===== config.mk =====
export PLATFORM = ihp-sg13g2
export DESIGN_NAME = wave_sequencer_flat
export DESIGN_NICKNAME = d
export VERILOG_FILES = /design/src/rtl/wave_pkg.sv /design/src/rtl/wave_sequencer_if.sv /design/src/rtl/wave_shaper.sv /design/src/rtl/wave_sequencer.sv /design/src/flat_wrapper.sv
export SDC_FILE = /design/constraint.sdc
export NUM_CORES = 1
export LEC_CHECK = 0
export BUFFER_PORTS_ARGS = -buffer_cell sg13g2_buf_2
export CORE_UTILIZATION = 45
export DETAILED_ROUTE_END_ITERATION = 6
export PLACE_DENSITY = 0.66
export RECOVER_POWER = 25
export SETUP_SLACK_MARGIN = 0.15
export SYNTH_ARGS = -nofsm -noshare
export SYNTH_HDL_FRONTEND = slang
export SYNTH_SLANG_ARGS = --single-unit

===== constraint.sdc =====
create_clock -name clk -period 3.45 [get_ports clk]
set_clock_uncertainty 0.15 [all_clocks]
set_input_delay 0.69 -clock clk [delete_from_list [all_inputs] [get_ports clk]]
set_output_delay 0.69 -clock clk [all_outputs]
set_load 0.005 [all_outputs]

===== src/rtl/wave_pkg.sv =====
// Shared definitions for the 8-bit waveform datapath.
// Contents:
//   WAVE_* : waveform codes understood by wave_shaper
//   WAVE_W, STEP_W and the seg_w/step_lsb/wave_lsb helpers : layout of one
//            segment entry {wave, step, duration}; duration sits in the low
//            DURW bits. The host register map uses the same helpers.
//   seq_state_t : sequencer state, also exported as a debug signal.
package wave_pkg;

  localparam logic [2:0] WAVE_SAW       = 3'd0;
  localparam logic [2:0] WAVE_REVSAW    = 3'd1;
  localparam logic [2:0] WAVE_TRI       = 3'd2;
  localparam logic [2:0] WAVE_MEANDER   = 3'd3;
  localparam logic [2:0] WAVE_MEANDER25 = 3'd4;

  localparam int WAVE_W = 3;
  localparam int STEP_W = 8;

  function automatic int seg_w(input int durw);
    return WAVE_W + STEP_W + durw;
  endfunction

  function automatic int step_lsb(input int durw);
    return durw;
  endfunction

  function automatic int wave_lsb(input int durw);
    return durw + STEP_W;
  endfunction

  typedef enum logic {
    ST_IDLE = 1'b0,
    ST_RUN  = 1'b1
  } seq_state_t;

endpackage


===== src/rtl/wave_sequencer_if.sv =====
// Host/DAC-side bundle of the waveform sequencer.
// Signals:
//   cfg_we/cfg_addr/cfg_wdata : segment table write port (any time)
//   start, stop, loop_en      : sequence control
//   busy, seg_idx, wave_out   : playback status and sample bus
//   seg_done, done            : per-segment and end-of-sequence pulses
//   dbg_state                 : current sequencer state
// Handshake: start is a one-cycle request accepted only while busy=0 and
// stop=0; the first sample appears with busy=1 on the following cycle.
// stop is honoured only while busy=1 and returns to idle on the next cycle
// without a done pulse. done is a one-cycle pulse after a normal finish.
interface wave_sequencer_if #(
  parameter int NSEG = 4,
  parameter int DURW = 16
);
  import wave_pkg::*;

  localparam int AW = $clog2(NSEG);

  logic                     cfg_we;
  logic [AW-1:0]            cfg_addr;
  logic [seg_w(DURW)-1:0]   cfg_wdata;
  logic                     start;
  logic                     stop;
  logic                     loop_en;
  logic                     busy;
  logic [AW-1:0]            seg_idx;
  logic [7:0]               wave_out;
  logic                     seg_done;
  logic                     done;
  seq_state_t               dbg_state;

  modport master (
    output cfg_we, cfg_addr, cfg_wdata, start, stop, loop_en,
    input  busy, seg_idx, wave_out, seg_done, done, dbg_state
  );

  modport slave (
    input  cfg_we, cfg_addr, cfg_wdata, start, stop, loop_en,
    output busy, seg_idx, wave_out, seg_done, done, dbg_state
  );

endinterface


===== src/rtl/wave_shaper.sv =====
// Combinational waveform shaper: {wave code, 8-bit phase} -> 8-bit sample.
// Ports:
//   wave   in  3  waveform code (WAVE_*), unused codes give 8'h00
//   phase  in  8  accumulator phase
//   sample out 8  shaped sample
module wave_shaper
  import wave_pkg::*;
(
  input  logic [2:0] wave,
  input  logic [7:0] phase,
  output logic [7:0] sample
);

  always_comb begin
    sample = 8'h00;
    case (wave)
      WAVE_SAW:       sample = phase;
      WAVE_REVSAW:    sample = ~phase;
      // Doubled phase folded back on the upper half of the period.
      WAVE_TRI:       sample = phase[7] ? ~{phase[6:0], 1'b0} : {phase[6:0], 1'b0};
      WAVE_MEANDER:   sample = (phase < 8'd128) ? 8'hFF : 8'h00;
      WAVE_MEANDER25: sample = (phase < 8'd64)  ? 8'hFF : 8'h00;
      default:        sample = 8'h00;
    endcase
  end

endmodule


===== src/rtl/wave_sequencer.sv =====
// Segment sequencer for the 8-bit waveform datapath.
// Plays a table of NSEG segments {wave, step, duration} in order through a
// phase accumulator and drives one registered sample bus.
// Ports:
//   clk    in  clock, rising edge
//   reset  in  asynchronous, active-high
//   bus    wave_sequencer_if.slave : table write port, start/stop/loop_en,
//          busy, seg_idx, wave_out, seg_done, done, dbg_state
module wave_sequencer
  import wave_pkg::*;
#(
  parameter int NSEG = 4,
  parameter int DURW = 16
) (
  input  logic               clk,
  input  logic               reset,
  wave_sequencer_if.slave    bus
);

  localparam int AW  = $clog2(NSEG);
  localparam int SW  = seg_w(DURW);
  localparam int SLB = step_lsb(DURW);
  localparam int WLB = wave_lsb(DURW);

  logic [SW-1:0]   tbl [NSEG];

  seq_state_t      state;
  logic [2:0]      cur_wave;
  logic [7:0]      cur_step;
  logic [7:0]      phase;      // phase of the next sample to be shown
  logic [DURW-1:0] cnt;        // samples left in the segment, including the one on the bus
  logic [AW-1:0]   seg_idx_q;
  logic            busy_q;
  logic            seg_done_q;
  logic            done_q;
  logic [7:0]      wave_q;

  logic [AW-1:0]   nxt_idx;
  logic [AW-1:0]   ld_idx;
  logic            last_seg;
  logic [SW-1:0]   ld_entry;
  logic [2:0]      ld_wave;
  logic [7:0]      ld_step;
  logic [DURW-1:0] ld_dur;
  logic [7:0]      run_sample;
  logic [7:0]      ld_sample;
  logic            do_load;
  logic            do_idle;
  logic            do_finish;

  // Segment table. Reads of an entry being written in the same cycle see the
  // old contents because the write lands at the clock edge.
  always_ff @(posedge clk or posedge reset) begin
    if (reset) begin
      for (int i = 0; i < NSEG; i++) tbl[i] <= '0;
    end else if (bus.cfg_we) begin
      tbl[bus.cfg_addr] <= bus.cfg_wdata;
    end
  end

  // Entry to load next: the following segment while the table continues,
  // otherwise entry 0 (sequence start or loop wrap).
  always_comb begin
    nxt_idx  = seg_idx_q + 1'b1;
    last_seg = (seg_idx_q == AW'(NSEG - 1)) || (tbl[nxt_idx][DURW-1:0] == '0);
    ld_idx   = (state == ST_RUN && !last_seg) ? nxt_idx : '0;
    ld_entry = tbl[ld_idx];
    ld_wave  = ld_entry[WLB +: WAVE_W];
    ld_step  = ld_entry[SLB +: STEP_W];
    ld_dur   = ld_entry[DURW-1:0];
  end

  wave_shaper u_run_shaper (
    .wave   (cur_wave),
    .phase  (phase),
    .sample (run_sample)
  );

  // A freshly loaded segment always starts at phase 0.
  wave_shaper u_load_shaper (
    .wave   (ld_wave),
    .phase  (8'h00),
    .sample (ld_sample)
  );

  always_comb begin
    do_load   = 1'b0;
    do_idle   = 1'b0;
    do_finish = 1'b0;
    case (state)
      ST_IDLE: begin
        if (bus.start && !bus.stop) begin
          if (ld_dur == '0) do_finish = 1'b1;
          else              do_load   = 1'b1;
        end
      end
      ST_RUN: begin
        if (bus.stop) begin
          do_idle = 1'b1;
        end else if (cnt == DURW'(1)) begin
          // A loop wrap onto an emptied entry 0 finishes instead of stalling.
          if (!last_seg || (bus.loop_en && ld_dur != '0)) begin
            do_load = 1'b1;
          end else begin
            do_idle   = 1'b1;
            do_finish = 1'b1;
          end
        end
      end
      default: ;
    endcase
  end

  always_ff @(posedge clk or posedge reset) begin
    if (reset) begin
      state      <= ST_IDLE;
      cur_wave   <= '0;
      cur_step   <= '0;
      phase      <= '0;
      cnt        <= '0;
      seg_idx_q  <= '0;
      busy_q     <= 1'b0;
      seg_done_q <= 1'b0;
      done_q     <= 1'b0;
      wave_q     <= 8'h00;
    end else begin
      done_q <= do_finish;
      if (do_load) begin
        state      <= ST_RUN;
        busy_q     <= 1'b1;
        seg_idx_q  <= ld_idx;
        cur_wave   <= ld_wave;
        cur_step   <= ld_step;
        wave_q     <= ld_sample;
        phase      <= ld_step;
        cnt        <= ld_dur;
        seg_done_q <= (ld_dur == DURW'(1));
      end else if (do_idle) begin
        state      <= ST_IDLE;
        busy_q     <= 1'b0;
        seg_idx_q  <= '0;
        wave_q     <= 8'h00;
        phase      <= '0;
        cnt        <= '0;
        seg_done_q <= 1'b0;
      end else if (state == ST_RUN) begin
        cnt        <= cnt - 1'b1;
        wave_q     <= run_sample;
        phase      <= phase + cur_step;
        seg_done_q <= (cnt == DURW'(2));
      end
    end
  end

  assign bus.busy      = busy_q;
  assign bus.seg_idx   = seg_idx_q;
  assign bus.wave_out  = wave_q;
  assign bus.seg_done  = seg_done_q;
  assign bus.done      = done_q;
  assign bus.dbg_state = state;

endmodule

===== src/flat_wrapper.sv =====
// flat-port wrapper written by rule: the top's interface ports become plain ports
module wave_sequencer_flat import wave_pkg::*;
#(
  parameter int NSEG = 4,
  parameter int DURW = 16
)
  (clk, reset, bus_cfg_we, bus_cfg_addr, bus_cfg_wdata, bus_start, bus_stop, bus_loop_en, bus_busy, bus_seg_idx, bus_wave_out, bus_seg_done, bus_done, bus_dbg_state);
  wave_sequencer_if #(.NSEG(NSEG), .DURW(DURW)) bus_i ();
  input  logic clk;
  input  logic reset;
  input wire logic [$bits(bus_i.cfg_we)-1:0] bus_cfg_we;
  input wire logic [$bits(bus_i.cfg_addr)-1:0] bus_cfg_addr;
  input wire logic [$bits(bus_i.cfg_wdata)-1:0] bus_cfg_wdata;
  input wire logic [$bits(bus_i.start)-1:0] bus_start;
  input wire logic [$bits(bus_i.stop)-1:0] bus_stop;
  input wire logic [$bits(bus_i.loop_en)-1:0] bus_loop_en;
  output wire logic [$bits(bus_i.busy)-1:0] bus_busy;
  output wire logic [$bits(bus_i.seg_idx)-1:0] bus_seg_idx;
  output wire logic [$bits(bus_i.wave_out)-1:0] bus_wave_out;
  output wire logic [$bits(bus_i.seg_done)-1:0] bus_seg_done;
  output wire logic [$bits(bus_i.done)-1:0] bus_done;
  output wire logic [$bits(bus_i.dbg_state)-1:0] bus_dbg_state;
  assign bus_i.cfg_we = bus_cfg_we;
  assign bus_i.cfg_addr = bus_cfg_addr;
  assign bus_i.cfg_wdata = bus_cfg_wdata;
  assign bus_i.start = bus_start;
  assign bus_i.stop = bus_stop;
  assign bus_i.loop_en = bus_loop_en;
  assign bus_busy = bus_i.busy;
  assign bus_seg_idx = bus_i.seg_idx;
  assign bus_wave_out = bus_i.wave_out;
  assign bus_seg_done = bus_i.seg_done;
  assign bus_done = bus_i.done;
  assign bus_dbg_state = bus_i.dbg_state;
  wave_sequencer #(.NSEG(NSEG), .DURW(DURW)) u_core (.clk(clk), .reset(reset), .bus(bus_i));
endmodule

===== ihp-sg13g2_excerpts/config.mk =====
# Some lines of ihp-sg13g2/config.mk
# A value set with ?= is a default, which the design's own settings replace.
export DONT_USE_CELLS += \
sg13g2_lgcp_1 \
sg13g2_sighold \
sg13g2_slgcp_1 \
sg13g2_dfrbp_2
export CORE_MARGIN ?= 17.5
export PLACE_DENSITY ?= 0.65
export MIN_ROUTING_LAYER    ?= Metal2
export MAX_ROUTING_LAYER    ?= Metal5

===== ihp-sg13g2_excerpts/tech.lef =====
# Some lines of ihp-sg13g2/lef/sg13g2_tech.lef
LAYER Metal2
  TYPE ROUTING ;
  DIRECTION VERTICAL ;
  PITCH 0.48 ;
  WIDTH 0.20 ;
END Metal2
LAYER Metal3
  TYPE ROUTING ;
  DIRECTION HORIZONTAL ;
  PITCH 0.42 ;
  WIDTH 0.20 ;
END Metal3
LAYER Metal4
  TYPE ROUTING ;
  DIRECTION VERTICAL ;
  PITCH 0.48 ;
  WIDTH 0.20 ;
END Metal4
LAYER Metal5
  TYPE ROUTING ;
  DIRECTION HORIZONTAL ;
  PITCH 0.42 ;
  WIDTH 0.20 ;
END Metal5
# Some lines of ihp-sg13g2/lef/sg13g2_stdcell.lef
SITE CoreSite
  CLASS CORE ;
  SIZE 0.48 BY 3.78 ;
END CoreSite

===== ihp-sg13g2_excerpts/setRC.tcl =====
# Some lines of ihp-sg13g2/setRC.tcl
# kohm/um and pF/um, for estimates until the routed wires are extracted.
set_layer_rc -layer Metal2 -resistance 2.53519E-03 -capacitance 1.69121E-04
set_layer_rc -layer Metal3 -resistance 1.54329E-03 -capacitance 1.82832E-04
set_layer_rc -layer Metal4 -resistance 6.31424E-04 -capacitance 1.66454E-04
set_layer_rc -layer Metal5 -resistance 6.84051E-04 -capacitance 8.57431E-05
set_wire_rc -signal -resistance 2.07259E-03 -capacitance 1.73072E-04
set_wire_rc -clock -resistance 2.48603E-03 -capacitance 1.44812E-04

===== ihp-sg13g2_excerpts/cells.lib =====
/* An excerpt, not the whole library; the values are those that the flow read. Cells: for some kinds
   of gate, the type with the most instances after synthesis of run 1. Some cells of the worst setup
   path after synthesis of run 1 are included. Some of that path's arcs have their delay table, with
   only the index points near the path's slews and loads. Where several tables fit an arc's edges,
   the slowest sets its delay; tables that set no delay on this path are left out. The other tables
   are samples, cut to their first index points. Other cells, attributes and tables are omitted. */
/* ihp-sg13g2/lib/sg13g2_stdcell_typ_1p20V_25C.lib */
library (sg13g2_stdcell_typ_1p20V_25C) {
  delay_model : table_lookup;
  capacitive_load_unit (1,pf);
  leakage_power_unit : "1pW";
  time_unit : "1ns";
  voltage_unit : "1V";
  input_threshold_pct_fall : 50;
  input_threshold_pct_rise : 50;
  nom_temperature : 25;
  nom_voltage : 1.2;
  output_threshold_pct_fall : 50;
  output_threshold_pct_rise : 50;
  slew_lower_threshold_pct_fall : 20;
  slew_lower_threshold_pct_rise : 20;
  slew_upper_threshold_pct_fall : 80;
  slew_upper_threshold_pct_rise : 80;
  operating_conditions (sg13g2_stdcell_typ_1p20V_25C) {
    process : 1;
    temperature : 25;
    voltage : 1.2;
  }
  lu_table_template (TIMING_DELAY_7x7ds1) {
    variable_1 : input_net_transition;
    variable_2 : total_output_net_capacitance;
  }
  power_lut_template (passive_POWER_7x1ds1) {
    variable_1 : input_transition_time;
  }
  cell (sg13g2_a221oi_1) {
    area : 14.5152;
    pin (Y) {
      direction : "output";
      function : "!((A1*A2)+(B1*B2)+C1)";
      timing () {
        related_pin : "A2";
        timing_sense : negative_unate;
        timing_type : combinational;
        when : "(A1 * !B1 * !B2 * !C1)";
        cell_fall (TIMING_DELAY_7x7ds1) {
          index_1 ("0.0186, 0.0966");
          index_2 ("0.001, 0.0234, 0.039");
          values ( \
            "0.0552026, 0.155315, 0.220844", \
            "0.0883934, 0.192661, 0.25844" \
          );
        }
      }
    }
    pin (A1) {
      direction : "input";
      capacitance : 0.00296655;
    }
    pin (A2) {
      direction : "input";
      capacitance : 0.00300247;
    }
    pin (B1) {
      direction : "input";
      capacitance : 0.00292453;
    }
    pin (B2) {
      direction : "input";
      capacitance : 0.00302059;
    }
    pin (C1) {
      direction : "input";
      capacitance : 0.0028559;
    }
  }
  cell (sg13g2_buf_1) {
    area : 7.2576;
    cell_leakage_power : 110.317;
    pin (X) {
      direction : "output";
      function : "A";
    }
    pin (A) {
      direction : "input";
      capacitance : 0.00226339;
    }
  }
  cell (sg13g2_buf_4) {
    area : 14.5152;
    pin (X) {
      direction : "output";
      function : "A";
      timing () {
        related_pin : "A";
        timing_sense : positive_unate;
        timing_type : combinational;
        cell_rise (TIMING_DELAY_7x7ds1) {
          index_1 ("0.0186, 0.0966");
          index_2 ("0.001, 0.0936, 0.156");
          values ( \
            "0.0708627, 0.146472, 0.190494", \
            "0.112562, 0.189354, 0.233147" \
          );
        }
      }
    }
    pin (A) {
      direction : "input";
      capacitance : 0.00370215;
    }
  }
  cell (sg13g2_dfrbpq_1) {
    area : 48.9888;
    cell_leakage_power : 510.516;
    pin (Q) {
      direction : "output";
      function : "IQ";
      timing () {
        related_pin : "CLK";
        timing_sense : non_unate;
        timing_type : rising_edge;
        cell_rise (TIMING_DELAY_7x7ds1) {
          index_1 ("0.0186, 0.0966");
          index_2 ("0.001, 0.0234");
          values ( \
            "0.156312, 0.221556", \
            "0.193883, 0.259702" \
          );
        }
      }
    }
    pin (CLK) {
      direction : "input";
      capacitance : 0.00276968;
      internal_power () {
        rise_power (passive_POWER_7x1ds1) {
          index_1 ("0.0186, 0.0966, 0.174");
          values ( \
            "0.0110468, 0.0106605, 0.0106869" \
          );
        }
      }
    }
    pin (D) {
      direction : "input";
      capacitance : 0.00141962;
    }
    pin (RESET_B) {
      direction : "input";
      capacitance : 0.00508666;
    }
    ff (IQ,IQN) {
      clear : "RESET_B'";
      clocked_on : "CLK";
      next_state : "D";
    }
  }
  cell (sg13g2_mux2_1) {
    area : 18.144;
    cell_leakage_power : 246.339;
    pin (X) {
      direction : "output";
      function : "(!S*A0)+(S*A1)";
    }
    pin (A0) {
      direction : "input";
      capacitance : 0.00278055;
    }
    pin (A1) {
      direction : "input";
      capacitance : 0.00288461;
    }
    pin (S) {
      direction : "input";
      capacitance : 0.00505031;
    }
  }
  cell (sg13g2_mux4_1) {
    area : 38.1024;
    pin (X) {
      direction : "output";
      function : "(A0*(!S0*!S1))+(A1*(S0*!S1))+(A2*(!S0*S1))+(A3*(S0*S1))";
      timing () {
        related_pin : "S0";
        timing_sense : negative_unate;
        timing_type : combinational;
        when : "(A2 * !A3 * S1)";
        cell_fall (TIMING_DELAY_7x7ds1) {
          index_1 ("0.0186, 0.0966, 0.174");
          index_2 ("0.001, 0.0234");
          values ( \
            "0.194835, 0.275779", \
            "0.234428, 0.315231", \
            "0.259685, 0.3404" \
          );
        }
      }
    }
    pin (A0) {
      direction : "input";
      capacitance : 0.0027824;
    }
    pin (A1) {
      direction : "input";
      capacitance : 0.00275974;
    }
    pin (A2) {
      direction : "input";
      capacitance : 0.00278105;
    }
    pin (A3) {
      direction : "input";
      capacitance : 0.00284281;
    }
    pin (S0) {
      direction : "input";
      capacitance : 0.00824878;
    }
    pin (S1) {
      direction : "input";
      capacitance : 0.00501805;
    }
  }
  cell (sg13g2_nand2_1) {
    area : 7.2576;
    cell_leakage_power : 81.2456;
    pin (Y) {
      direction : "output";
      function : "!(A*B)";
    }
    pin (A) {
      direction : "input";
      capacitance : 0.00288593;
    }
    pin (B) {
      direction : "input";
      capacitance : 0.00297812;
    }
  }
  cell (sg13g2_nor4_2) {
    area : 21.7728;
    pin (Y) {
      direction : "output";
      function : "!(A+B+C+D)";
      timing () {
        related_pin : "C";
        timing_sense : negative_unate;
        timing_type : combinational;
        cell_rise (TIMING_DELAY_7x7ds1) {
          index_1 ("0.0186, 0.0966");
          index_2 ("0.001, 0.0468");
          values ( \
            "0.0914896, 0.366506", \
            "0.115165, 0.392629" \
          );
        }
      }
    }
    pin (A) {
      direction : "input";
      capacitance : 0.00575888;
    }
    pin (B) {
      direction : "input";
      capacitance : 0.00571716;
    }
    pin (C) {
      direction : "input";
      capacitance : 0.00567206;
    }
    pin (D) {
      direction : "input";
      capacitance : 0.00553397;
    }
  }
  cell (sg13g2_or2_1) {
    area : 9.072;
    pin (X) {
      direction : "output";
      function : "(A+B)";
      timing () {
        related_pin : "B";
        timing_sense : positive_unate;
        timing_type : combinational;
        cell_rise (TIMING_DELAY_7x7ds1) {
          index_1 ("0.0186, 0.0966");
          index_2 ("0.001, 0.0234");
          values ( \
            "0.0521907, 0.117816", \
            "0.0863646, 0.152687" \
          );
        }
      }
    }
    pin (A) {
      direction : "input";
      capacitance : 0.00246875;
    }
    pin (B) {
      direction : "input";
      capacitance : 0.00229712;
    }
  }
}

======== Word level (Yosys, flattened, before mapping) ========
Cells that the tools add are included.
operators by class
  $add $sub $neg .......................... 3
  magnitude comparators ................... 6
  eq/ne operators ......................... 11
  multiplexer cells ....................... 45
  bitwise operators ....................... 6
  reduce and logical (&&, ||, !) cells .... 15
operator list
  kind                                                         number
  binary-select mux 27 bit (select 2 bit)                      2
  bitwise mux 108 bit                                          1
  two-way mux 27 bit                                           3
  two-way mux 16 bit                                           5
  two-way mux 8 bit                                            10
  demux 27 bit (select 2 bit)                                  1
  case mux 8 bit (5 select lines)                              1
  equality test 16 x 1 -> 1 bit (second input constant)        2
  zero test 16 bit                                             2
  two-way mux 1 bit                                            17
  equality test 16 x 2 -> 1 bit (second input constant)        1
  NOT 8 bit                                                    2
  nonzero test 16 bit                                          1
  subtractor 16 x 1 -> 16 bit (second input constant)          1
  equality test 3 x 2 -> 1 bit (second input constant)         3
  >= comparator 3 bit (second input constant)                  3
  NOT 2 -> 3 bit                                               3
  adder 8 bit                                                  1
  less-than comparator 8 x 7 -> 1 bit (second input constant)  1
  less-than comparator 8 bit (second input constant)           1
  equality test 3 x 1 -> 1 bit (second input constant)         2
  equality test 3 bit (second input constant)                  2
  two-way mux 2 bit                                            3
  logical AND 1 bit                                            4
  other kinds (11)                                             14
word-level totals
  register bits after elaboration ......... 156
  output and inout port bits .............. 14
  logic and storage cells ................. 99

======== Depth between registers and ports, before layout ========
Gate-level depths: netlist of run 1.
  depth in word-level cells ............... 23
  depth in mapped cells ................... 20

======== Modules after synthesis ========
A second synthesis of run 1 with hierarchy kept.
second synthesis, totals
  cell total of the unflattened synthesis .. 754
  area total of the unflattened synthesis .. 15653.4 um2
modules (own cells, without submodules)
  module          times used  cells an instance  area an instance (um2)  seq. area each (um2)
  wave_sequencer  1           634                14151.3                 7642.3
  wave_shaper     2           60                 751.0                   0.0

======== Worst setup path after synthesis of run 1 ========
Ideal clock, no wire load.
  path type ............................... register to register
  start point ............................. register u_core.seg_idx_q[0] (netlist: u_core.bus.seg_idx[0])
  end point ............................... register u_core.wave_q[6] (netlist: u_core.bus.wave_out[6])
  library setup time ...................... 0.130 ns
  data arrival time ....................... 2.108 ns
  required time ........................... 3.170 ns
  slack ................................... 1.062 ns
  cell stages (with the launch flop) ...... 19
  buffers on the path ..................... 7
  clock period less this slack ............ 2.388 ns
  cell sequence ........................... dfrbpq_1 -> nor2b_1 -> and2_1 -> buf_2 -> and2_1 -> buf_4 -> or2_1 -> buf_4 -> mux4_1 -> nor4_2 -> and4_1 -> buf_4 -> a221oi_1 -> buf_4 -> a21oi_2 -> buf_8 -> buf_16 -> nand3_1 -> a22oi_1
on the way
  cells in the longest elaborated chain, start to end .. 23
  elaborated cells between the ends (all ways) .. 37
ends and longest elaborated chain
  element                                                RTL line                                     RTL
  from (decl)                                            wave_sequencer.sv:32                         logic [AW-1:0] seg_idx_q;
  from (signal assigned)                                 wave_sequencer.sv:131                        seg_idx_q <= ld_idx;
  adder 2 x 1 -> 2 bit                                   wave_sequencer.sv:64                         nxt_idx = seg_idx_q + 1'b1;
  NOT 2 -> 3 bit (not written as such)                   wave_sequencer.sv:65                         last_seg = (seg_idx_q == AW'(NSEG - 1)) || (tbl[nxt_idx][DURW-1:0] == '0);
  binary-select mux 27 bit (select 2 bit)                wave_sequencer.sv:65
  two-way mux 16 bit (not written as such) (2 in a row)  wave_sequencer.sv:65
  zero test 16 bit                                       wave_sequencer.sv:65
  logical OR 1 bit                                       wave_sequencer.sv:65
  zero test 1 bit                                        wave_sequencer.sv:66, wave_sequencer.sv:102
  logical AND 1 bit                                      wave_sequencer.sv:66                         ld_idx = (state == ST_RUN && !last_seg) ? nxt_idx : '0;
  (+6 left out)                                          n/a
  logical AND 1 bit                                      wave_sequencer.sv:102                        if (!last_seg || (bus.loop_en && ld_dur != '0)) begin
  logical OR 1 bit                                       wave_sequencer.sv:102
  two-way mux 1 bit                                      wave_sequencer.sv:102
  two-way mux 1 bit                                      wave_sequencer.sv:100                        end else if (cnt == DURW'(1)) begin
  two-way mux 1 bit                                      wave_sequencer.sv:98                         if (bus.stop) begin
  two-way mux 1 bit                                      wave_sequencer.sv:90                         case (state)
  two-way mux 8 bit                                      wave_sequencer.sv:138                        end else if (do_idle) begin
  two-way mux 8 bit                                      wave_sequencer.sv:128                        if (do_load) begin
  to (signal assigned)                                   wave_sequencer.sv:134                        wave_q <= ld_sample;
  to (signal assigned)                                   wave_sequencer.sv:148                        wave_q <= run_sample;
  to (decl)                                              wave_sequencer.sv:36                         logic [7:0] wave_q;
Parallel ways exist; a longest one is shown, timed or not. The select of a mux whose other input is x is not followed.
A chain may end at the register's enable or synchronous reset.

======== Worst setup path in the final report of run 1 ========
  start point ............................. register u_core.seg_idx_q[0] (netlist: u_core.bus.seg_idx[0])
  end point ............................... register u_core.wave_q[5] (netlist: u_core.bus.wave_out[5])
The elaborated chain is that of the path after synthesis.

======== Use of the excerpt's cells after synthesis of run 1 ========
instances and area
  cell type                      number  total area (um2)
  dfrbpq_1                       156     7642.3
  mux2_1                         107     1941.4
  nand2_1                        65      471.7
  buf_1                          44      319.3
  mux4_1                         21      800.2
  a221oi_1                       20      290.3
  or2_1                          17      154.2
  buf_4                          9       130.6
  nor4_2                         6       130.6
  types not in the excerpt (28)  385     3791.6
  total                          830     15672.3

======== Cell delays on the worst setup path before layout of run 1 ========
Ideal clock, no wire load.
start of the path
  path type ............................... register to register
  clock arrival at the launching flip-flop .. 0.0000 ns
arc by arc
  cell type  timing arc  edges       input transition (ns)  load capacitance (pF)  cell delay (ns)
  dfrbpq_1   CLK->Q      rise->rise  0.0000                 0.0217                 0.2075
  nor2b_1    B_N->Y      rise->rise  0.0965                 0.0083                 0.1481
  and2_1     B->X        rise->rise  0.0874                 0.0027                 0.1033
  buf_2      A->X        rise->rise  0.0270                 0.0181                 0.0863
  and2_1     B->X        rise->rise  0.0484                 0.0039                 0.0915
  buf_4      A->X        rise->rise  0.0305                 0.0203                 0.0930
  or2_1      B->X        rise->rise  0.0379                 0.0039                 0.0690
  buf_4      A->X        rise->rise  0.0298                 0.0402                 0.1089
  mux4_1     S0->X       rise->fall  0.0566                 0.0088                 0.2422
  nor4_2     C->Y        fall->rise  0.0562                 0.0057                 0.1310
  and4_1     D->X        rise->rise  0.1176                 0.0039                 0.1839
  buf_4      A->X        rise->rise  0.0436                 0.0148                 0.0956
  a221oi_1   A2->Y       rise->fall  0.0332                 0.0036                 0.0729
  buf_4      A->X        fall->fall  0.0724                 0.0333                 0.1109
  a21oi_2    B1->Y       fall->rise  0.0413                 0.0087                 0.0712
  buf_8      A->X        rise->rise  0.0651                 0.0534                 0.0991
  buf_16     A->X        rise->rise  0.0415                 0.0311                 0.0730
  nand3_1    A->Y        rise->fall  0.0228                 0.0030                 0.0572
  a22oi_1    B2->Y       fall->rise  0.0530                 0.0014                 0.0636
end of the path
  data arrival time ....................... 2.1081 ns
  required time ........................... 3.1704 ns
  slack ................................... 1.0623 ns

==> impl_metrics.env, run 1 <==
export IMPL_status="complete, but fails checks"
export IMPL_violations="fanout limit"
export IMPL_taps=0
export IMPL_avgRoutedWirePerCell_um=30.3
export IMPL_power_density_mw_per_mm2=397
export IMPL_reg2reg_depth=14
export IMPL_worstSetupPathType="register to register"
export IMPL_r2r_end="u_core.bus.wave_out[5]$_DFFE_PP0P_"
export IMPL_path_cells="nor2b_1 -> and2_1 -> and2_1 -> or2_1 -> buf_1 -> nand2_1 -> a221oi_1 -> and4_1 -> a221oi_1 -> buf_1 -> buf_1 -> buf_1 -> a21oi_2 -> a22oi_1"
export IMPL_grt_overflow=0
export IMPL_synth_seq_cells=156
export IMPL_critical_path_slowest_cell="dfrbpq_1"
export IMPL_vias_per_cell=6.85
export IMPL_grt_busiest_layer="Metal2"
export IMPL_syn_cell_area_mm2=0.0157
export IMPL_design_core_area_mm2=0.0345
export IMPL_cellLeakagePower_nw=1180
export IMPL_startpoint_type="register"
export IMPL_path_depth=14
export IMPL_metal4_usage=0
export IMPL_rsz0062_at_grt="false"
export IMPL_p_total_mw=6.96
export IMPL_synthMostInstantiatedCell="dfrbpq_1"
export IMPL_design_area_mm2=0.0175
export IMPL_die_area_mm2=0.0491
export IMPL_syn_inst=830
export IMPL_min_period_ns=3.09
export IMPL_timing_rr_start="u_core.bus.seg_idx[0]$_DFFE_PP0P_"
export IMPL_clock_sinks=156
export IMPL_drtPass1Iterations=4
export IMPL_ys_top_cells_by_area="dfrbpq_1 (49%), mux2_1 (12%), mux4_1 (5.1%), nand2_1 (3.0%), nand4_1 (2.8%)"
export IMPL_hpwl_um=21800
export IMPL_fillCellCount=1887
export IMPL_grt_util_metal2=0.187
export IMPL_drv_fanout=1
export IMPL_worst_pin_slew_ns=0.611
export IMPL_antenna_found_initial=0
export IMPL_tns_ns=0
export IMPL_cts_made_buffers=49
export IMPL_rows=49
export IMPL_drtIter0Drc=290
export IMPL_initial_utilization=0.454
export IMPL_synth_top_cell_by_area="dfrbpq_1"
export IMPL_die_w_um=222
export IMPL_grtUsagemetal3=0.135
export IMPL_placed_cell_area_mm2=0.0160
export IMPL_finalWirelength_um=28800
export IMPL_fin_cells=950
export IMPL_hold_viol=0
export IMPL_die_height_um=222
export IMPL_grt_pass1_wl_um=45200
export IMPL_worstSetupStartpoint="u_core.bus.seg_idx[0]$_DFFE_PP0P_"
export IMPL_htree_levels=5
export IMPL_final_antenna_net_count=0
export IMPL_place_inst=895
export IMPL_fin_crit_sh=0.896
export IMPL_drive_gt1_frac=0.118
export IMPL_drt_drc_violations_left=0
export IMPL_io_buffers=48
export IMPL_slew_violations=0
export IMPL_synth_ff_type="dfrbpq_1"
export IMPL_num_vias=6509
export IMPL_ir_drop_v=0.00591
export IMPL_area_growth_pct=11.9
export IMPL_clock_path_buffers=3
export IMPL_cts_root_buf="buf_8"
export IMPL_gp_congestion=0.506
export IMPL_antennaDiodeCount=0
export IMPL_setup_viol=0
export IMPL_maxCapViolCount=0
export IMPL_yosysWarnings=1
export IMPL_worstPathRequired_ns=3.55
export IMPL_endpoint="u_core.bus.wave_out[5]$_DFFE_PP0P_"
export IMPL_min_delay_start="u_core.bus.wave_out[2]$_DFFE_PP0P_"
export IMPL_slew_headroom=0.756
export IMPL_grt_max_degree=17
export IMPL_syn_avg_cell_area_um2=18.9
export IMPL_ios=49
export IMPL_crit_fanout=8
export IMPL_critical_path_arrival_ns=3.19
export IMPL_cp_end_kind="register"
export IMPL_final_nets=983
export IMPL_cp_top_family="simple AND/OR/NAND/NOR gates"
export IMPL_r2r_slack_ns=0.36
export IMPL_ys_top_cells_by_count="dfrbpq_1 (156), mux2_1 (107), nand2_1 (65)"
export IMPL_netlist_cell_type_count=37
export IMPL_synth_top_area_frac=0.488
export IMPL_slowest_delay_ns=0.29
export IMPL_synth_fp_nets=865
export IMPL_clkTransAtPathRegs_ns=0.03
export IMPL_grt_pass1_vias=6884
export IMPL_clkLatencyLatePin_ns=0.38
export IMPL_fmaxAchievable_mhz=324
export IMPL_worstPathBufferInverterCount=4
export IMPL_holdBufCountCts=0
export IMPL_cts_tree="done"
export IMPL_grt_use_total=0.0793
export IMPL_hold_slack_ns=0.147
export IMPL_ys_seq_area_frac=0.488
export IMPL_cp_common_cell="buf_1"
export IMPL_holdCritPathClass="register to register"
-- layout by cell type, fill, tap and decap left out, types with 14 or more instances in the layout --
| cell | Yosys | final |
|---|---|---|
| xnor2_1 | 14 | 14 |
| mux2_1 | 107 | 107 |
| nand2b_1 | 17 | 17 |
| nand2_1 | 65 | 65 |
| buf_8 | 7 | 33 |
| buf_16 | 1 | 16 |
| a21oi_1 | 37 | 37 |
| mux4_1 | 21 | 21 |
| nor2_1 | 41 | 40 |
| o21ai_1 | 43 | 43 |
| buf_2 | 18 | 48 |
| buf_1 | 44 | 98 |
| inv_1 | 32 | 36 |
| nand3_1 | 23 | 23 |
| and2_1 | 17 | 17 |
| a221oi_1 | 20 | 20 |
| nand4_1 | 41 | 41 |
| or2_1 | 17 | 17 |
| nor4_1 | 25 | 24 |
| dfrbpq_1 | 156 | 156 |
-- how the worst min path moves through the flow --
stage	slack, ns	end	cells past startpoint
2_1_floorplan	0.13	u_core.tbl[84]$_DFFE_PP0P_	2
3_3_place_gp	0.14	u_core.bus.seg_idx[1]$_DFFE_PP0P_	2
3_5_place_dp	0.14	u_core.bus.wave_out[7]$_DFFE_PP0P_	2
4_1_cts	0.15	u_core.bus.wave_out[7]$_DFFE_PP0P_	2
5_1_grt	0.16	u_core.tbl[92]$_DFFE_PP0P_	2
6_report	0.15	u_core.bus.wave_out[2]$_DFFE_PP0P_	2
-- stage by stage --
stage	utilization	setup slack, ns
floorplan	-	1.05
global placement	0.464	0.474
detailed placement	0.464	0.292
CTS	0.508	0.293
global route	0.508	0.169
finish	0.508	0.359
-- final cells by class --
cell class | count | area [um^2] | share of cell area
sequential | 156 | 7640 | 0.436
multi-input combinational | 563 | 7050 | 0.402
clock buffer | 49 | 1500 | 0.0858
timing repair buffer | 146 | 1150 | 0.0654
inverter | 32 | 174 | 0.00993
clock inverter | 4 | 21.8 | 0.00124
-- state kept, by name, indices dropped and copies added (netlist names) --
signal and cells:
u_core.bus.busy 1, u_core.bus.done 1, u_core.bus.seg_done 1, u_core.bus.seg_idx 2, u_core.bus.wave_out 8, u_core.cnt 16
u_core.cur_step 8, u_core.cur_wave 3, u_core.phase 8, u_core.tbl 108
-- where the power goes --
| part | total, mW | internal (mW) | switching, mW |
|---|---|---|---|
| Sequential | 3.39 | 3.09 | 0.299 |
| Combinational | 1.58 | 0.802 | 0.778 |
| Clock | 1.99 | 1.38 | 0.613 |
-- worst register-to-register path: stages (launching register included) --
cell and delay, ns:
dfrbpq_1 0.29, nor2b_1 0.22, and2_1 0.20, and2_1 0.20, or2_1 0.21, buf_1 0.19, nand2_1 0.09, a221oi_1 0.27
and4_1 0.28, a221oi_1 0.18, buf_1 0.16, buf_1 0.15, buf_1 0.13, a21oi_2 0.18, a22oi_1 0.09
-- cells by family (layout without fill, tap and decap cells) --
group / count (synthesis) / in the layout / share of synthesized area
XOR/XNOR: 15 / 15 / 0.0139
AO/OA/AOI/OAI: 124 / 124 / 0.0832
flip-flops: 156 / 156 / 0.488
multiplexers: 128 / 128 / 0.175
buffers and inverters: 111 / 231 / 0.0637
AND/OR/NAND/NOR: 296 / 296 / 0.177
-- repair_timing --
item,in CTS,in global routing
setup buffers,0,2
resized for setup,0,2
endpoints found under the hold margin,0,0
endpoints found under the setup margin,0,13
-- layer usage --
metal	part of all wire	wire length, um
Metal2	0.51	14600
Metal3	0.47	13600
Metal4	0.018	523
Metal5	0	0
Note: power is estimated with default switching activity, not from simulation.
==> inputs of run 2 (changes only) <==
- ABC_AREA: not set -> 1
==> impl_metrics.env, run 2 <==
export IMPL_cts_made_buffers=49
export IMPL_taps=0
export IMPL_cp_common_cell="nand2_2"
export IMPL_setup_slack_ns=0.399
export IMPL_reg2reg_depth=25
export IMPL_power_density_mw_per_mm2=371
export IMPL_tns_ns=0
export IMPL_initial_utilization=0.460
export IMPL_drive_gt1_frac=0.121
export IMPL_yosysWarnings=1
export IMPL_fmaxAchievable_mhz=328
export IMPL_die_area_mm2=0.0484
export IMPL_num_vias=7244
export IMPL_regMostFlops="u_core.tbl"
export IMPL_cts_tree="done"
export IMPL_synth_top_area_frac=0.496
export IMPL_syn_cell_area_mm2=0.0154
export IMPL_syn_avg_cell_area_um2=14.8
export IMPL_holdBufCountCts=0
export IMPL_slew_headroom=0.790
export IMPL_hold_viol=0
export IMPL_finalWirelength_um=29200
export IMPL_rows=48
export IMPL_grt_use_total=0.0822
export IMPL_maxCapViolCount=0
export IMPL_worst_pin_slew_ns=0.527
export IMPL_synth_seq_cells=156
export IMPL_worstSetupPathType="register to register"
export IMPL_ys_top_cells_by_area="dfrbpq_1 (50%), nand2_1 (9.4%), o21ai_1 (8.1%), a21oi_1 (5.0%), nand3_1 (5.0%)"
export IMPL_drtIter0Drc=318
export IMPL_critical_path_slowest_cell="dfrbpq_1"
export IMPL_grt_pass1_wl_um=47100
export IMPL_worstSetupStartpoint="u_core.bus.seg_idx[0]$_DFFE_PP0P_"
export IMPL_fin_crit_sh=0.884
export IMPL_drtPass1Iterations=4
export IMPL_ys_top_cells_by_count="nand2_1 (199), dfrbpq_1 (156), o21ai_1 (138)"
export IMPL_cts_root_buf="buf_8"
export IMPL_r2r_end="u_core.bus.seg_idx[0]$_DFFE_PP0P_"
export IMPL_grt_overflow=0
export IMPL_antenna_found_initial=0
export IMPL_grt_max_degree=17
export IMPL_largest_reg_flops=108
export IMPL_rsz0062_at_grt="false"
export IMPL_p_total_mw=6.45
export IMPL_synth_fp_nets=1074
export IMPL_min_period_ns=3.05
export IMPL_cp_end_kind="register"
export IMPL_postCtsSetupRepairBufs=0
export IMPL_timing_rr_start="u_core.bus.seg_idx[0]$_DFFE_PP0P_"
export IMPL_violations="fanout limit"
export IMPL_ios=49
export IMPL_final_nets=1217
export IMPL_pre_cts_ws_ns=0.421
export IMPL_clock_sinks=156
export IMPL_status="complete, but fails checks"
export IMPL_worstPathBufferInverterCount=7
export IMPL_antennaDiodeCount=0
export IMPL_holdCritPathClass="register to register"
export IMPL_cp_top_family="simple AND/OR/NAND/NOR gates"
export IMPL_ir_drop_v=0.00832
export IMPL_slowest_delay_ns=0.21
export IMPL_syn_inst=1039
export IMPL_clkLatencyLatePin_ns=0.37
export IMPL_die_w_um=220
export IMPL_startpoint_type="register"
export IMPL_grt_pass1_vias=7688
export IMPL_vias_per_cell=6.12
export IMPL_synth_top_cell_by_area="dfrbpq_1"
export IMPL_hpwl_um=22200
export IMPL_ctsResizeCount=0
export IMPL_final_cell_mix="nand2_1 (199), dfrbpq_1 (156), o21ai_1 (138), buf_1 (116), inv_1 (88)"
export IMPL_avgRoutedWirePerCell_um=24.6
export IMPL_io_buffers=48
export IMPL_path_depth=25
export IMPL_setup_viol=0
export IMPL_endpoint="u_core.bus.seg_idx[0]$_DFFE_PP0P_"
export IMPL_crit_fanout=8
export IMPL_synthMostInstantiatedCell="nand2_1"
export IMPL_htree_levels=5
export IMPL_drt_drc_violations_left=0
export IMPL_cellLeakagePower_nw=1110
export IMPL_worstPathRequired_ns=3.53
export IMPL_synth_ff_type="dfrbpq_1"
export IMPL_ys_seq_area_frac=0.496
export IMPL_r2r_slack_ns=0.40
export IMPL_clkTransAtPathRegs_ns=0.03
export IMPL_final_common_cell="nand2_1"
export IMPL_design_core_area_mm2=0.0335
export IMPL_biggestRegsByFlops="u_core.tbl (108), u_core.cnt (16)"
export IMPL_clock_path_buffers=3
export IMPL_final_antenna_net_count=0
export IMPL_critical_path_arrival_ns=3.13
export IMPL_netlist_cell_type_count=31
export IMPL_area_growth_pct=12.9
export IMPL_drv_fanout=1
export IMPL_die_height_um=220
export IMPL_slew_violations=0
export IMPL_gp_congestion=0.482
## run 2: changes by cell type after synthesis, moves of 21 or more
cell | previous run | this run
a21oi_1 | 37 | 85
inv_1 | 32 | 84
mux2_1 | 107 | 2
mux4_1 | 21 | 0
nand2_1 | 65 | 199
nand3_1 | 23 | 85
nor4_1 | 25 | 2
o21ai_1 | 43 | 138
## run 2: tightest hold or removal path: stages, from the launching register on
cell,delay [ns]
dfrbpq_1,0.17
nand2_1,0.04
o21ai_1,0.04
## run 2: worst min-delay path by stage
stage	startpoint	to	slack, ns	depth (start not counted)
after detailed placement	u_core.tbl[10]$_DFFE_PP0P_	u_core.tbl[10]$_DFFE_PP0P_	0.13	2
after floorplan	u_core.tbl[88]$_DFFE_PP0P_	u_core.tbl[88]$_DFFE_PP0P_	0.12	2
final	u_core.tbl[97]$_DFFE_PP0P_	u_core.tbl[97]$_DFFE_PP0P_	0.14	2
after global placement	u_core.tbl[102]$_DFFE_PP0P_	u_core.tbl[102]$_DFFE_PP0P_	0.13	2
after CTS	u_core.tbl[70]$_DFFE_PP0P_	u_core.tbl[70]$_DFFE_PP0P_	0.14	2
after global routing	u_core.tbl[72]$_DFFE_PP0P_	u_core.tbl[72]$_DFFE_PP0P_	0.15	2
## run 2: final cells by class
class	count	area (um^2)
clock inverters	4	21.8
clock buffers	49	1500
fillers	1945	16100
inverters	93	537
repair buffers	163	1270
flip-flops and latches	156	7640
multi-input cells	719	6430
## run 2: power by group
| group | internal, mW | switching [mW] | total [mW] |
|---|---|---|---|
| Combinational | 0.530 | 0.712 | 1.24 |
| Clock | 1.38 | 0.615 | 1.99 |
| Sequential | 3.00 | 0.220 | 3.22 |
## run 2: per-stage QoR
step | util | area [um^2] | hold slack (ns) | cells
final | 0.519 | 17400 | 0.137 | 1184
after global routing | 0.519 | 17400 | 0.150 | 1184
after CTS | 0.519 | 17400 | 0.139 | 1184
after detailed placement | 0.474 | 15900 | 0.132 | 1131
after global placement | 0.474 | 15900 | 0.128 | 1131
after floorplan | - | 15400 | 0.116 | 1039
## run 2: kinds of logic (layout without fill, tap and decap cells)
family | after synthesis | count (layout) | synth area share
simple gates | 445 | 445 | 0.241
compound gates | 239 | 239 | 0.143
buf+inv | 164 | 309 | 0.0869
flops | 156 | 156 | 0.496
xor+xnor | 33 | 33 | 0.0311
mux | 2 | 2 | 0.00235
## run 2: per-layer routing
metal | GRT usage | vias up | routed length (um)
Metal1 | - | 3826 | -
Metal5 | 0 | - | 7
Metal4 | 0.000635 | 2 | 681
Metal2 | 0.189 | 3289 | 14400
Metal3 | 0.143 | 127 | 14100
==> inputs of run 3 (changes only) <==
- CAP_MARGIN: not set -> 0
- CTS_CLUSTER_DIAMETER: not set -> 200
- PLACE_DENSITY: 0.66 -> not set
- clock period: 3.45 -> 3 ns (I/O delays scaled with it)
==> impl_metrics.env, run 3 (synthesized netlist as in run 2, its figures left out) <==
export IMPL_status="complete, but fails checks"
export IMPL_violations="fanout limit"
export IMPL_drv_fanout=1
export IMPL_startpoint_type="register"
export IMPL_holdBufCountCts=0
export IMPL_rsz0062_at_grt="false"
export IMPL_num_vias=7282
export IMPL_tns_ns=0
export IMPL_cts_root_buf="buf_8"
export IMPL_htree_levels=5
export IMPL_hold_viol=0
export IMPL_gp_congestion=0.478
export IMPL_clkTransAtPathRegs_ns=0.03
export IMPL_design_core_area_mm2=0.0335
export IMPL_final_nets=1230
export IMPL_antenna_found_initial=0
export IMPL_finalWirelength_um=29600
export IMPL_final_cell_mix="nand2_1 (197), dfrbpq_1 (156), o21ai_1 (138), buf_1 (108), inv_1 (88)"
export IMPL_taps=0
export IMPL_worst_pin_slew_ns=0.521
export IMPL_area_growth_pct=14.0
export IMPL_drive_gt1_frac=0.140
export IMPL_largest_reg_flops=108
export IMPL_drt_drc_violations_left=0
export IMPL_avgRoutedWirePerCell_um=24.7
export IMPL_ir_drop_v=0.00841
export IMPL_antennaDiodeCount=0
export IMPL_hpwl_um=22500
export IMPL_rows=48
export IMPL_fmaxAchievable_mhz=381
export IMPL_die_w_um=220
export IMPL_drtIter0Drc=281
export IMPL_fillCellCount=1966
export IMPL_multi_input_area_mm2=0.00644
export IMPL_grt_pass1_wl_um=47700
export IMPL_ff_latch_area_mm2=0.00764
export IMPL_final_common_cell="nand2_1"
export IMPL_drtPass1Iterations=4
export IMPL_final_core_util=0.524
export IMPL_grt_pass1_vias=7676
export IMPL_biggestRegsByFlops="u_core.tbl (108), u_core.cnt (16)"
export IMPL_cts_made_buffers=49
export IMPL_clock_sinks=156
export IMPL_fin_crit_sh=0.876
export IMPL_grt_max_degree=17
export IMPL_crit_fanout=7
export IMPL_worstPathRequired_ns=3.10
export IMPL_grt_use_total=0.0829
export IMPL_clock_path_buffers=3
export IMPL_cts_tree="done"
export IMPL_ios=49
export IMPL_initial_utilization=0.460
export IMPL_vias_per_cell=6.08
export IMPL_maxCapViolCount=0
export IMPL_holdCritPathClass="register to register"
export IMPL_min_period_ns=2.63
export IMPL_io_buffers=48
export IMPL_clkLatencyLatePin_ns=0.37
export IMPL_slew_violations=0
export IMPL_die_height_um=220
export IMPL_regMostFlops="u_core.tbl"
export IMPL_critical_path_arrival_ns=2.73
export IMPL_die_area_mm2=0.0484
export IMPL_setup_viol=0
export IMPL_cellLeakagePower_nw=1090
export IMPL_cp_end_kind="register"
export IMPL_power_density_mw_per_mm2=424
export IMPL_grt_overflow=0
export IMPL_final_antenna_net_count=0
export IMPL_worstSetupPathType="register to register"
export IMPL_slew_headroom=0.792
[run 3: cell count changes in the layout (fill, tap and decap cells not counted), sizes merged]
cell  previous run  this run
buf            212       225
[run 3: final timing paths]
| kind | start | endpoint | slack, ns | depth (start not counted) |
|---|---|---|---|---|
| setup / recovery | u_core.tbl[34]$_DFFE_PP0P_ | u_core.phase[1]$_DFFE_PP0P_ | 0.37 | 24 |
| max in group asynchronous | reset | u_core.tbl[12]$_DFFE_PP0P_ | 1.48 | 5 |
| setup reg to reg | u_core.tbl[34]$_DFFE_PP0P_ | u_core.phase[1]$_DFFE_PP0P_ | 0.37 | 24 |
| hold / removal | u_core.tbl[107]$_DFFE_PP0P_ | u_core.tbl[107]$_DFFE_PP0P_ | 0.14 | 2 |
| min in group asynchronous | reset | u_core.tbl[74]$_DFFE_PP0P_ | 0.62 | 3 |
| hold reg to reg | u_core.tbl[107]$_DFFE_PP0P_ | u_core.tbl[107]$_DFFE_PP0P_ | 0.14 | 2 |
[run 3: stage by stage]
step                hold slack [ns]  std cells  area (um^2)  power [mW]  setup slack, ns
global placement              0.125       1134        15900        5.12            0.256
CTS                           0.140       1187        17400        7.44            0.202
global route                  0.147       1197        17600        7.79            0.141
detailed placement            0.131       1134        15900        5.14            0.205
floorplan                     0.116       1039        15400        4.79            0.688
finish                        0.136       1197        17600        7.44            0.373
[run 3: layout make-up]
class,count,area share
clock buffers,49,0.0856
clock inverters,4,0.00124
inverters,93,0.0306
multi-input cells,719,0.367
flip-flops and latches,156,0.435
repair buffers,176,0.0810
[run 3: what timing repair did]
item,in CTS,in global routing
setup endpoints to repair,0,45
gates resized for setup,0,27
setup buffers,0,10
[run 3: critical path, cell delays in order (launching register included)]
cell and delay, ns:
dfrbpq_1 0.17, inv_1 0.06, nand4_1 0.21, nor2_1 0.11, nand2_1 0.06, nand2_1 0.05
nand2_2 0.09, nand3_1 0.08, buf_2 0.13, buf_1 0.10, nand2b_1 0.09, nand3_1 0.07
nand2_2 0.07, nor2_2 0.07, nand2_2 0.05, nor2_2 0.07, nand3_1 0.16, nand2_2 0.07
nand2_2 0.05, nand2_2 0.03, nand2_2 0.10, buf_2 0.14, buf_1 0.14, a21oi_1 0.11
a21oi_1 0.08
[run 3: routing by layer]
layer / track usage / wire length, um
Metal2: 0.192 / 14700
Metal3: 0.144 / 14300
Metal4: 0.000725 / 589
Metal5: 0 / 19
[run 3: report_power, final]
part           total [mW]  internal (mW)  switching [mW]
combinational        1.45          0.628           0.825
clock                2.29           1.58           0.705
sequential           3.70           3.45           0.254
